--- src/rtl/alu_op_sequencer.sv ---
// Issue-side sequencer: forwards single-cycle ops to the datapath one cycle after
// acceptance and runs the multi-cycle DIVU start/step/HiLo-write sequence.
module alu_op_sequencer #(
    parameter int DIV_CYCLES    = 32,
    parameter bit ALLOW_OVERLAP = 1'b1
) (
    input  logic       clk,
    input  logic       reset,
    input  logic       in_valid,
    input  logic [5:0] funct,
    output logic       in_ready,
    output logic [5:0] op_out,
    output logic       op_valid,
    output logic       div_start,
    output logic       div_step,
    output logic       hilo_we,
    output logic [5:0] div_count,
    output logic       busy,
    output logic       illegal
);

    localparam logic [5:0] F_SLL  = 6'd0;
    localparam logic [5:0] F_SRL  = 6'd2;
    localparam logic [5:0] F_MFHI = 6'd16;
    localparam logic [5:0] F_MFLO = 6'd18;
    localparam logic [5:0] F_DIVU = 6'd27;
    localparam logic [5:0] F_ADD  = 6'd32;
    localparam logic [5:0] F_SUB  = 6'd34;
    localparam logic [5:0] F_AND  = 6'd36;
    localparam logic [5:0] F_OR   = 6'd37;
    localparam logic [5:0] F_SLT  = 6'd42;
    localparam logic [5:0] HILO_OP    = 6'b111111;
    localparam logic [5:0] LAST_STEP  = 6'(DIV_CYCLES - 1);

    typedef enum logic [1:0] {
        IDLE      = 2'd0,
        DIV_START = 2'd1,
        DIV_RUN   = 2'd2,
        DIV_WRITE = 2'd3
    } state_t;

    state_t     state_reg, state_next;
    logic [5:0] count_reg, count_next;
    logic [5:0] op_reg, op_next;
    logic       op_valid_reg, op_valid_next;
    logic       illegal_reg, illegal_next;

    logic is_legal;
    logic uses_hilo;
    logic accept;

    always_comb begin
        is_legal  = 1'b0;
        uses_hilo = 1'b0;
        case (funct)
            F_AND, F_OR, F_ADD, F_SUB, F_SLT, F_SRL, F_SLL: is_legal = 1'b1;
            F_DIVU, F_MFHI, F_MFLO: begin
                is_legal  = 1'b1;
                uses_hilo = 1'b1;
            end
            default: ;
        endcase
    end

    // Ops touching HiLo wait for IDLE; illegal codes stall like ALU ops.
    always_comb begin
        in_ready = 1'b0;
        if (!reset) begin
            case (state_reg)
                IDLE:               in_ready = 1'b1;
                DIV_START, DIV_RUN: in_ready = ALLOW_OVERLAP && !uses_hilo;
                default:            in_ready = 1'b0;
            endcase
        end
    end

    assign accept = in_valid && in_ready;

    always_comb begin
        state_next    = state_reg;
        count_next    = count_reg;
        op_next       = 6'd0;
        op_valid_next = 1'b0;
        illegal_next  = 1'b0;

        if (accept) begin
            if (is_legal) begin
                op_next       = funct;
                op_valid_next = 1'b1;
            end else begin
                illegal_next = 1'b1;
            end
        end

        case (state_reg)
            IDLE: begin
                if (accept && funct == F_DIVU) begin
                    state_next = DIV_START;
                end
            end
            DIV_START: begin
                state_next = DIV_RUN;
                count_next = 6'd0;
            end
            DIV_RUN: begin
                if (count_reg == LAST_STEP) begin
                    state_next = DIV_WRITE;
                    count_next = 6'd0;
                end else begin
                    count_next = count_reg + 6'd1;
                end
            end
            DIV_WRITE: state_next = IDLE;
            default:   state_next = IDLE;
        endcase
    end

    always_ff @(posedge clk or posedge reset) begin
        if (reset) begin
            state_reg    <= IDLE;
            count_reg    <= 6'd0;
            op_reg       <= 6'd0;
            op_valid_reg <= 1'b0;
            illegal_reg  <= 1'b0;
        end else begin
            state_reg    <= state_next;
            count_reg    <= count_next;
            op_reg       <= op_next;
            op_valid_reg <= op_valid_next;
            illegal_reg  <= illegal_next;
        end
    end

    assign div_start = (state_reg == DIV_START);
    assign div_step  = (state_reg == DIV_RUN);
    assign hilo_we   = (state_reg == DIV_WRITE);
    assign busy      = (state_reg != IDLE);
    assign div_count = count_reg;
    assign illegal   = illegal_reg;

    // An overlapped op issued in the same cycle as a sequencer marker owns op_out.
    assign op_valid = op_valid_reg || hilo_we;
    assign op_out   = op_valid_reg ? op_reg : (hilo_we ? HILO_OP : 6'd0);

endmodule
--- config.mk ---
export PLATFORM = asap7
export DESIGN_NAME = alu_op_sequencer
export DESIGN_NICKNAME = d
export VERILOG_FILES = /design/src/rtl/alu_op_sequencer.sv
export SDC_FILE = /design/constraint.sdc
export NUM_CORES = 1
export LEC_CHECK = 0
export ABC_CLOCK_PERIOD_IN_PS = 520
export CORE_MARGIN = 1.2
export CORE_UTILIZATION = 45
export CORNER = WC
export CTS_BUF_LIST = BUFx8_ASAP7_75t_R
export CTS_CLUSTER_SIZE = 28
export DETAILED_ROUTE_END_ITERATION = 8
export DONT_BUFFER_PORTS = 1
export PLACE_DENSITY = 0.73
export SETUP_SLACK_MARGIN = 50.0
export SYNTH_ARGS = -nofsm -noshare
export SYNTH_HDL_FRONTEND = slang
export SYNTH_SLANG_ARGS = --single-unit
--- constraint.sdc ---
# times in ps, capacitances in fF
create_clock -name clk -period 520 [get_ports clk]
set_input_delay 26 -clock clk [delete_from_list [all_inputs] [get_ports clk]]
set_output_delay 26 -clock clk [all_outputs]
set_load 0.5 [all_outputs]
-- Word-level counts from Yosys, hierarchy flattened
Index checks and enable logic that the tools add are counted.
- $add $sub $neg: 1
- eq/ne operators: 15
- multiplexer cells: 17
- reductions and logical operators: 12
- operators with widths (kind ; count):
    $eq 6x6->1 const B ; 5
    $mux 6 ; 5
    $eq 6x5->1 const B ; 4
    $pmux 6 s2 ; 1
    $reduce_or 10->1 ; 1
    $pmux 2 s4 ; 1
    $mux 1 ; 7
    $add 6x1->6 const B ; 1
    $eq 6x2->1 const B ; 1
    $logic_not 6->1 ; 1
    $eq 2x2->1 const B ; 2
    $mux 2 ; 2
    $reduce_bool 2->1 ; 2
    $reduce_or 3->1 ; 1
    $eq 2x1->1 const B ; 1
    $logic_and 1x1->1 ; 2
    $logic_not 2->1 ; 1
    $ne 2x1->1 const B ; 1
    $ne 2x2->1 const B ; 1
    $pmux 1 s2 ; 1
    $reduce_and 2->1 ; 1
    $reduce_or 2->1 ; 1
    $logic_not 1->1 ; 1
    $logic_or 1x1->1 ; 1
- bits in registers: 16
- bits of input ports: 9
- logic and storage cells: 50

-- Logic depth before layout (Yosys ltp)
Gate-level depths: netlist of run 1.
- depth in word-level cells: 10
- mapped depth: 5
- mapped depth without buffers: 4

-- Worst setup path after synthesis of run 1
Ideal clock, no wire load.
- path type: reg-to-reg
- start: reg state_reg[0]
- end: reg op_reg[0]
- arrival: 350.6 ps
- data required time: 509.4 ps
- setup slack: 158.9 ps
- stages on the path, launching flop included: 6
- path buffers: 1
- period minus slack after synthesis: 361.1 ps
- cells stage by stage: DFFASRHQNx1 -> INVx2 -> AND3x1 -> AOI221x1 -> OA211x2 -> BUFx6f
- word-level cells in the longest chain between the ends: 6
- ends and longest elaborated chain (element ; RTL line ; text):
    start, declared ; 42 ; state_t state_reg, state_next;
    start signal, assigned ; 126 ; state_reg <= state_next;
    $eq 2x1->1 / $eq 2x2->1 (equally long branches) ; 69 ; case (state_reg)
    $reduce_or 2->1 ; 69 ;
    $pmux 1 s2 (*) ; 69 ;
    $mux 1 (*) ; 68 ; if (!reset) begin
    $logic_and 1x1->1 (*) ; 77 ; assign accept = in_valid && in_ready;
    $mux 6 (*) ; 86 ; if (accept) begin
    via op_next[0] ; 44 ; logic [5:0] op_reg, op_next;
    end signal, assigned ; 128 ; op_reg <= op_next;
    end, declared ; 44 ;
The timed path passes the listed nets; every way through them passes the cells marked *.
A chain may end at the register's enable or synchronous reset.

-- Worst setup path in the final report of run 1
- start: reg state_reg[1]
- end: reg op_reg[2]
The elaborated chain is that of the path after synthesis.

==> summary.md, run 1 <==
| Metric | Value |
|---|---|
| Hpwl dp | 198 um |
| Fin. max-slew vios | 0 |
| Pre-CTS setup slack | 142 ps |
| Leakage | 0.171 uW |
| Die extent in y | 8.06 um |
| Max clock buf depth | 2 |
| Final WS setup | 118 ps |
| Max VDD drop | 0.00238 V |
| Routability cong. | 0.455 |
| Fin Setup TNS | 0 ps |
| Asr flop ratio synth | 100% |
| Total global-route track usage | 4.97% |
| Design Area, Final | 16.9 sq um |
| Worst skew pair latency | 62 ps |
| Area contributors post-synth | DFFASRHQNx1, OAI21x1, OA211x2 |
| Largest net degree at the start of global routing | 18 |
| Routed M3 length | 126 um |
| Placed Cells | 152 |
| Worst Setup SP | state_reg[1] |
| Req. time, crit path | 551 ps |
| Routed WL per cell | 1.55 um |
| Critical path peak fanout | 7 |
| CTS sink count | 16 |
| Post-synth top area cell | DFFASRHQNx1 |
| Ys flop type | DFFASRHQNx1 |
| Routed Antenna Nets | 0 |
| Worst R2R Start | state_reg[1] |
| Row cnt | 20 |
| Clock Skews | 2.83 ps |
| M4 Wirelength | 19 um |
| Layout-stage area growth over the synthesis result | 17.0% |
| Initial drt markers | 37 |
| Via count | 1,014 |
| # DRC | 0 |
| CP startpoint kind | register |
| Drt via density | 6.11 |
| Die width | 8.06 um |
| CTS buffer count | 3 |
| Setup crit end kind | register |
| Netlist cell types | 28 |
| Register area | 6.07 sq um |
| Top cells by count, synth | DFFASRHQNx1, INVx1, OAI21x1 |
| Sequential share of the synthesized area | 42.1% |
| Post-DP Area | 15.4 sq um |
| Boundary pin count | 28 |
| Simple-gate area share of the yosys netlist | 21.8% |
| Status | completed |
| CORE AREA | 30.0 sq um |
| Xor and xnor fraction of the mapped netlist area | 1.11% |
| Worst slew pin tran | 206 ps |
| Non-Filler Instances | 166 |
| F_max | 2.49 GHz |
| Crit path arrival time | 433 ps |
| NumNets Final | 136 |
| Multi-input gate area | 6.63 sq um |
| Crit path max-delay family | simple AND/OR/NAND/NOR gates |
| M2 WL | 98 um |
| Final WL | 257 um |
| Drt pass-1 iters | 2 |
| Fillers | 157 |
| Share of cells above drive strength 1 | 28.6% |
| Initial Util | 48.0% |
| Area share of fa/ha/maj cells after synthesis | 0.911% |
| Post-synthesis compound-gate area fraction | 22.3% |
| Final Hold Fails | 0 |
| Area share of the largest cell type after synthesis | 42.1% |
| Worst-path clk slew | 20 ps |
| Post-layout min period | 402 ps |
| Max-cap check violation count | 0 |
| #FFs+latches synth | 16 |
| I/O Buffers | 0 |
| Slowest CP cell | DFFASRHQNx1 |
| Die ar. | 64.9 sq um |
| Power Dens Cells | 4770 mW/mm^2 |
| H-tree depth | 1 |
| Final setup fails | 0 |
| CP Cell Sequence | NOR2x1 > OR3x1 > AOI221x1 > AND3x2 > BUFx2 |
| CP max stage delay | 130 ps |
| N_diodes | 0 |
| Vias in the first global route | 916 |
| Largest family of logic cells by synthesized area | compound AO/OA/AOI/OAI gates |
| Hold Path Class | in2async |
| Ys Warns | 1 |
| GRT overflow | 0 |
| Count leader, synth | DFFASRHQNx1 |
| Crit path kind | reg2reg |
| Synthesized area per cell | 0.137 sq um |
| Clk root buf | BUFx8 |
| Crit share post-route | 77.3% |
| DR top layer | M5 |
| Syn Inst Count | 105 |
| CTS tree | done |
| RSZ-0062 raised after global routing | false |
| Crit path buf inv count | 1 |
| Relative slew slack | 35.6% |
| Cell area after synthesis | 14.4 sq um |
| First-pass GRT wire length | 430 um |
## cell usage in the layout (no fill, tap or decap)
cell / netlist / layout
OR2x2: 2 / 2
BUFx2: 7 / 12
AND3x1: 3 / 3
TIEHIx1: 1 / 16
OA21x2: 2 / 2
AND2x2: 2 / 2
XNOR2x2: 1 / 1
AO21x1: 4 / 4
INVx1: 13 / 13
AOI221x1: 1 / 1
AO32x1: 3 / 3
INVx4: 1 / 1
MAJx2: 1 / 1
BUFx8: 0 / 4
NOR2x1: 6 / 6
OR2x4: 1 / 1
AND4x2: 1 / 1
OR3x1: 4 / 4
OAI21x1: 11 / 11
AND3x2: 3 / 3
OA211x2: 5 / 5
NAND2x1: 4 / 4
AOI21x1: 2 / 2
DFFASRHQNx1: 16 / 16
OR4x1: 3 / 3
INVx2: 1 / 1
OR5x1: 3 / 3
AND4x1: 1 / 1
## power breakdown
part,switching [uW],internal [uW]
clock network,8.90,20.3
registers,7.11,24.2
logic,9.49,10.2
total,25.5,54.8
## metrics by stage
stage | hold WS (ps) | utilization [%] | power [uW]
3_5_place_dp | 29.5 | 51.4 | 50.4
4_1_cts | 18.4 | 56.1 | 80.6
2_1_floorplan | 28.8 | - | 50.1
5_1_grt | 19.1 | 56.1 | 83.6
6_report | 18.3 | 56.1 | 80.4
3_3_place_gp | 29.2 | 51.4 | 49.4
## per-layer routing
metal,global-route usage (%),vias up
M6,0,0
M7,0,-
M5,1.84,0
M2,10.8,561
M4,2.11,17
M3,9.62,51
M1,-,385
## path summary, 6_finish.rpt
kind	to	slack [ps]	depth (start not counted)
max	op_reg[2]	118	5
min	div_count[0]	18	2
max reg2reg	op_reg[2]	118	5
min reg2reg	div_count[4]	91	1
max in group asynchronous	illegal	464	2
min in group clk	op_reg[2]	19	3
## cell families (layout without fill, tap and decap cells)
| group | after synthesis | count (layout) |
|---|---|---|
| XOR/XNOR | 1 | 1 |
| other | 1 | 16 |
| AND/OR/NAND/NOR | 33 | 33 |
| AO/OA/AOI/OAI | 28 | 28 |
| buffers and inverters | 25 | 31 |
| adder cells (fa/ha/maj) | 1 | 1 |
| flip-flops | 16 | 16 |
## worst register-to-register path, delay by kind of cell, from the launching register on
family	cells	stage delay [ps]
AOI/OAI and AO/OA	1	53
buffers and inverters	1	27
DFF	1	130
and+or+nand+nor	3	161
## what timing repair did
| action | in CTS | in global routing |
|---|---|---|
| setup buffers | 0 | 0 |
| endpoints found under the setup margin | 0 | 0 |
| hold buffers | 10 | 0 |
| resized for setup | 0 | 0 |
| hold endpoints to repair | 25 | 0 |
## cell type report
cell class,count,area share [%]
Timing Repair Buffer,12,5.19
Tap cell,40,6.92
Multi-Input combinational cell,63,39.4
Sequential cell,16,36.0
Clock buffer,4,4.15
Inverter,15,4.24
Tie cell,16,4.15
Note: power is estimated with default switching activity, not from simulation.
==> run 2: changes to the inputs <==
Settings changed: ABC_CLOCK_PERIOD_IN_PS 520 to 330, PLACE_DENSITY 0.73 to 0.75.
Clock period 520 ps to 330 ps, I/O delays scaled along.
==> run 2 against run 1 <==
The run now ends with negative setup slack unresolved. Wire length increased by 9.7%. Via count increased by 8.3%. Power is 68% higher. Critical path depth unchanged. Clock-buffer cell count stayed put. Worst hold slack worse by 11 ps. Cell area grew 11%. Clock skew shrank 0.51 ps. Flip-flop and latch count did not move. Non-clock buffer count is 19 higher. Utilization increased by 6.3 points. Register-to-register slack worse by 130 ps. Largest cell class unchanged. Largest power group is now the clock network.
==> summary.md, run 2 (same netlist as run 1, synthesis figures left out) <==
| Metric | Value |
|---|---|
| Status | finished, violations left |
| Failing checks | negative setup slack |
| Die extent in y | 8.06 um (unchanged) |
| Worst Reg-to-Reg Cells | 5 (unchanged) |
| Power Dens Cells | 7200 mW/mm^2 (+51%) |
| Max-cap check violation count | 0 (unchanged) |
| Max clock buf depth | 2 (unchanged) |
| Die ar. | 64.9 sq um (unchanged) |
| Worst skew pair latency | 62 ps (about the same) |
| Setup crit end kind | register |
| Initial Util | 48.0% (unchanged) |
| Terminus of the critical flop-to-flop path | div_count[3] |
| Post-DP Area | 16.2 sq um (+5.2%) |
| GRT overflow | 0 (unchanged) |
| Crit path arrival time | 370 ps (-63 ps) |
| Crit path buf inv count | 2 (+1) |
| Max VDD drop | 0.00356 V (+49%) |
| Final Hold Fails | 0 (unchanged) |
| CTS buffer count | 3 (unchanged) |
| WP depth | 5 (unchanged) |
| RSZ-0062 raised after global routing | true |
| Final WS setup | -8.22 ps (-126 ps) |
| CP startpoint kind | register |
| Critical path peak fanout | 5 (-2) |
| Clk root buf | BUFx8 |
| CP max stage delay | 108 ps (-22 ps) |
| Fin. max-slew vios | 0 (unchanged) |
| Final WL | 282 um (+9.7%) |
| DR top layer | M5 |
| Worst slew pin tran | 103 ps (-103 ps) |
| Largest net degree at the start of global routing | 17 (-1) |
| # DRC | 0 (unchanged) |
| Design Area, Final | 18.7 sq um (+11%) |
| Routability cong. | 0.534 (+17%) |
| H-tree depth | 1 (unchanged) |
| CP Cell Sequence | INVx2 > BUFx3 > OR5x1 > OAI21x1 > AO32x1 |
| M2 WL | 95 um (-3.1%) |
| First-pass GRT wire length | 491 um (+14%) |
| Slowest CP cell | DFFASRHQNx1 |
| Row cnt | 20 (unchanged) |
| Share of cells above drive strength 1 | 38.6% (+10 points) |
| Hpwl dp | 214 um (+7.6%) |
| Clock Skews | 2.33 ps (-0.506 ps) |
| CORE AREA | 30.0 sq um (unchanged) |
| Final setup fails | 3 (+3) |
| Layout-stage area growth over the synthesis result | 30.2% |
| Routed M3 length | 141 um (+12%) |
| Worst R2R Start | state_reg[0] |
| Req. time, crit path | 362 ps (-189 ps) |
| Drt pass-1 iters | 3 (+1) |
| Worst-path clk slew | 20 ps (about the same) |
| Relative slew slack | 67.7% (+32 points) |
| Routed Antenna Nets | 0 (unchanged) |
| Via count | 1,098 (+8.3%) |
| Commonest non-fill, non-tap cell in the layout | BUFx2 |
| Die width | 8.06 um (unchanged) |
| CTS sink count | 16 (unchanged) |
| Drt via density | 5.94 (-2.8%) |
| N_diodes | 0 (unchanged) |
| Initial drt markers | 63 (+70%) |
| F_max | 2.96 GHz (+19%) |
| Crit path to | div_count[3] |
| Post-layout min period | 338 ps (-63.9 ps) |
| Crit share post-route | 102% (+25 points) |
| Fin Setup TNS | -13.5 ps (-13.5 ps) |
| Crit path kind | reg2reg |
| Worst Setup SP | state_reg[0] |
| CTS tree | done |
| Routed WL per cell | 1.52 um (-1.5%) |
| M4 Wirelength | 26 um (+37%) |
| Total global-route track usage | 5.56% (+0.60 points) |
| Vias in the first global route | 1,087 (+19%) |
| Crit path max-delay family | flip-flops |
| Hold Path Class | in2async |
| NumNets Final | 155 (+14%) |
| Flop2flop setup slack | -8 ps (-126 ps) |
| I/O Buffers | 0 (unchanged) |
| Boundary pin count | 28 (unchanged) |
| Leakage | 0.227 uW (+33%) |
| Most frequent cells in the layout | BUFx2, DFFASRHQNx1, TIEHIx1, INVx1, OAI21x1 |
run 2: changes by cell type in the layout (fill, tap and decap cells not counted), sizes merged:
cell  delta
BUF     +19
run 2: repair_timing:
| action | in CTS | in global routing |
|---|---|---|
| setup buffers | 7 | 2 |
| hold buffers | 10 | 0 |
| hold endpoints to repair | 25 | 0 |
| endpoints found under the setup margin | 23 | 24 |
| gates resized for setup | 8 | 7 |
| pin swaps | 6 | 8 |
run 2: worst min-delay path by stage:
| stage | from | to | slack, ps | depth (start not counted) |
|---|---|---|---|---|
| after floorplan | funct[2] | op_reg[2] | 19 | 1 |
| final | reset | div_count[1] | 8 | 3 |
| after global routing | funct[2] | op_reg[2] | 8 | 3 |
| after detailed placement | funct[2] | op_reg[2] | 20 | 1 |
| after CTS | funct[2] | op_reg[2] | 9 | 3 |
| after global placement | funct[5] | op_reg[5] | 20 | 1 |
run 2: metal layers:
layer  global-route usage [%]  vias to the layer above
M6                          0                        0
M2                       11.0                      581
M3                       11.9                       70
M4                       1.86                       24
M5                       2.22                        0
M7                          0                        -
M1                          -                      423
run 2: layout make-up:
class / instances / area, sq um
tap: 40 / 1.17
multi-input combinational: 63 / 6.75
tie: 16 / 0.700
sequential: 16 / 6.07
timing repair buffer: 31 / 2.65
inverter: 15 / 0.714
clock buffer: 4 / 0.700
fill: 152 / 11.3
run 2: tightest hold or removal path, delay by kind of cell:
family | cells | cell delay [ps]
buffers and inverters | 3 | 98
run 2: report_power, final:
part	total (uW)	leakage (uW)	switching [uW]	internal, uW
Clock	46.5	0.0132	14.4	32.0
Sequential	45.2	0.0310	7.01	38.2
Combinational	43.3	0.183	21.9	21.2
Total	135	0.227	43.3	91.4
run 2: through the flow:
step           hold WS, ps  setup WS [ps]  instances  utilization, %  power, uW
6_report              7.74          -8.22        185            62.4        135
5_1_grt               8.34          -18.8        185            62.4        139
4_1_cts               8.99          0.789        183            61.1        135
3_5_place_dp          20.2           3.37        162            54.0       84.2
3_3_place_gp          20.4           7.30        162            54.0       83.1
2_1_floorplan         19.3          -24.2        120               -       79.4
==> run 3: changes to the inputs <==
Settings changed: ABC_AREA set to 1.
==> run 3 against run 2 <==
The run now ends clean. Clock skew grew 0.28 ps. First-iteration DRC count decreased by 67%. Clock power shrank 20%. Critical path depth is 2 higher. Clock-buffer cell count fell by 1. Global-route usage is 0.55 points lower. Via count fell by 12%. Final cell count rose by 2.2%. Power fell by 39%. Synthesized area fell by 7.2%. Critical endpoint is now op_reg[1]. Largest power group unchanged. Highest routed layer unchanged.
==> summary.md, run 3 <==
| Metric | Value |
|---|---|
| Status | completed |
| M2 WL | 84 um (-12%) |
| Slowest CP cell | DFFASRHQNx1 |
| Cell area after synthesis | 13.4 sq um (-7.2%) |
| Area share of the largest cell type after synthesis | 45.4% (+3.3 points) |
| Drt via density | 5.12 (-14%) |
| Post-layout min period | 323 ps (-15.5 ps) |
| Ys Warns | 1 (unchanged) |
| Ys flop type | DFFASRHQNx1 |
| CORE AREA | 27.7 sq um (-7.8%) |
| Total global-route track usage | 5.01% (-0.55 points) |
| Row cnt | 19 (-5.0%) |
| Clk root buf | BUFx8 |
| Most frequent cells in the layout | INVx1, NOR2x1, DFFASRHQNx1, TIEHIx1, BUFx2 |
| Layout-stage area growth over the synthesis result | 38.1% |
| Terminus of the critical flop-to-flop path | op_reg[1] |
| Leakage | 0.207 uW (-9.0%) |
| CP Cell Sequence | BUFx3 > INVx3 > AO21x1 > AOI21x1 > BUFx6f > NAND3x2 > NOR2x1 |
| CTS sink count | 16 (unchanged) |
| Synthesized area per cell | 0.126 sq um (-8.1%) |
| Routability cong. | 0.483 (-9.5%) |
| Final WL | 244 um (-13%) |
| Hold Path Class | in2reg |
| Max VDD drop | 0.00413 V (+16%) |
| Commonest non-fill, non-tap cell in the layout | INVx1 |
| CTS tree | done |
| Syn Inst Count | 106 (+0.95%) |
| Fin. max-slew vios | 0 (unchanged) |
| Worst-path clk slew | 20 ps (about the same) |
| Max-cap check violation count | 0 (unchanged) |
| I/O Buffers | 0 (unchanged) |
| GRT overflow | 0 (unchanged) |
| Crit path arrival time | 353 ps (-18 ps) |
| Routed WL per cell | 1.29 um (-15%) |
| N_diodes | 0 (unchanged) |
| Hpwl dp | 194 um (-9.1%) |
| Total power | 82.2 uW (-39%) |
| Relative slew slack | 36.6% (-31 points) |
| Worst R2R Start | state_reg[0] |
| Via count | 967 (-12%) |
| M4 Wirelength | 30 um (+15%) |
| Die extent in y | 7.85 um (-2.6%) |
| CTS buffer count | 3 (unchanged) |
| H-tree depth | 1 (unchanged) |
| Asr flop ratio synth | 100% (unchanged) |
| Setup crit end kind | register |
| Worst slew pin tran | 203 ps (+99.4 ps) |
| Max clock buf depth | 2 (unchanged) |
| RSZ-0062 raised after global routing | true |
| Netlist cell types | 17 (-39%) |
| Worst skew pair latency | 61 ps (about the same) |
| #FFs+latches synth | 16 (unchanged) |
| Critical path peak fanout | 6 (+1) |
| Top cells by count, synth | INVx1, NOR2x1, DFFASRHQNx1 |
| Drt pass-1 iters | 2 (-1) |
| Power Dens Cells | 4450 mW/mm^2 (-38%) |
| Critical hold path startpoint | funct[5] |
| Final Hold Fails | 0 (unchanged) |
| NumNets Final | 162 (+4.5%) |
| Die width | 7.85 um (-2.6%) |
| Hold WS | 3.73 ps (-4.01 ps) |
| Routed Antenna Nets | 0 (unchanged) |
| Post-synth top area cell | DFFASRHQNx1 |
| Die ar. | 61.6 sq um (-5.1%) |
| Final setup fails | 0 (-3) |
| Area contributors post-synth | DFFASRHQNx1, NOR2x1, INVx1 |
| CP startpoint kind | register |
| Worst Reg-to-Reg Cells | 7 (+2) |
| Fillers | 150 (-1.3%) |
| CP max stage delay | 93 ps (-14 ps) |
| End of the worst hold path | state_reg[0] |
| Initial drt markers | 21 (-67%) |
| First-pass GRT wire length | 404 um (-18%) |
| Count leader, synth | INVx1 |
| GRT M4 Usage | 2.89% (+1.0 points) |
| Share of cells above drive strength 1 | 32.5% (-6.2 points) |
| GR Util M2 | 10.0% (-1.0 points) |
| Routed M3 length | 119 um (-16%) |
| Hold path depth | 4 |
| Crit path kind | reg2reg |
| Initial Util | 48.3% (+0.30 points) |
| Boundary pin count | 28 (unchanged) |
| Vias in the first global route | 935 (-14%) |
| Largest net degree at the start of global routing | 17 (unchanged) |
| Crit path max-delay family | flip-flops |
| Grt M3 use | 10.6% (-1.3 points) |
| Sequential share of the synthesized area | 45.4% (+3.3 points) |
| # DRC | 0 (unchanged) |
| Crit share post-route | 97.8% (-4.7 points) |
| F_max | 3.10 GHz (+4.8%) |
| Flop2flop setup slack | 7 ps (+16 ps) |
| WP depth | 7 (+2) |
| Crit path buf inv count | 3 (+1) |
| Req. time, crit path | 360 ps (-2 ps) |
| Global routing's busiest layer | M3 |
| Clock Skews | 2.61 ps (+0.278 ps) |
## run 3: layer usage
metal | vias to the layer above | part of all wire [%]
M3 | 58 | 49
M1 | 390 | -
M2 | 503 | 34
M6 | 0 | 0
M4 | 16 | 12
M5 | 0 | 3.7
M7 | - | 0
## run 3: worst min-delay path, stage by stage
cell and delay, ps:
NOR2x1 12, INVx1 17, OR3x1 28, OAI21x1 13
## run 3: final cells by class
| type | instances | area (sq um) | area share, % |
|---|---|---|---|
| Multi-Input combinational cell | 62 | 6.43 | 34.8 |
| Inverter | 27 | 1.30 | 7.03 |
| Sequential cell | 16 | 6.07 | 32.9 |
| Tie cell | 16 | 0.700 | 3.79 |
| Timing Repair Buffer | 27 | 2.33 | 12.6 |
| Tap cell | 38 | 1.11 | 6.00 |
| Clock buffer | 3 | 0.525 | 2.84 |
## run 3: worst max path at each step
stage | start | endpoint | slack, ps
5_1_grt | state_reg[0] | op_reg[0] | -3
6_report | state_reg[0] | op_reg[1] | 7
3_5_place_dp | state_reg[1] | div_count[4] | 16
3_3_place_gp | state_reg[1] | div_count[4] | 19
4_1_cts | state_reg[0] | in_ready | 9
2_1_floorplan | state_reg[0] | div_count[4] | 10
## run 3: cell families (layout without fill, tap and decap cells)
logic type	count (synthesis)	count (layout)	synth area share [%]
and+or+nand+nor	45	45	32.6
buffers and inverters	27	57	9.27
AOI/OAI and AO/OA	17	17	12.4
DFF	16	16	45.4
other	1	16	0.327
## run 3: metrics by stage
stage / instances / setup WS [ps] / cell area (sq um) / TNS [ps] / util, %
final: 189 / 7.29 / 18.5 / 0 / 66.6
after global routing: 189 / -3.40 / 18.5 / -17.1 / 66.6
after CTS: 188 / 8.64 / 18.3 / 0 / 66.1
after detailed placement: 164 / 16.3 / 15.7 / 0 / 56.7
after global placement: 164 / 19.1 / 15.7 / 0 / 56.7
after floorplan: 121 / 10.1 / 14.2 / 0 / -
## run 3: timing repair
action | 4_1_cts | 5_1_grt
endpoints found under the setup margin | 21 | 26
hold endpoints to repair | 25 | 0
setup buffers | 9 | 1
hold buffers | 12 | 0
gates resized for setup | 12 | 4
pin swaps | 6 | 5
## run 3: power by group
group / total [uW] / switching, uW / leakage (uW) / internal, uW
registers: 28.9 / 0.863 / 0.0296 / 28.0
logic: 16.0 / 9.29 / 0.167 / 6.57
clock network: 37.3 / 13.1 / 0.00990 / 24.1
total: 82.2 / 23.3 / 0.207 / 58.7
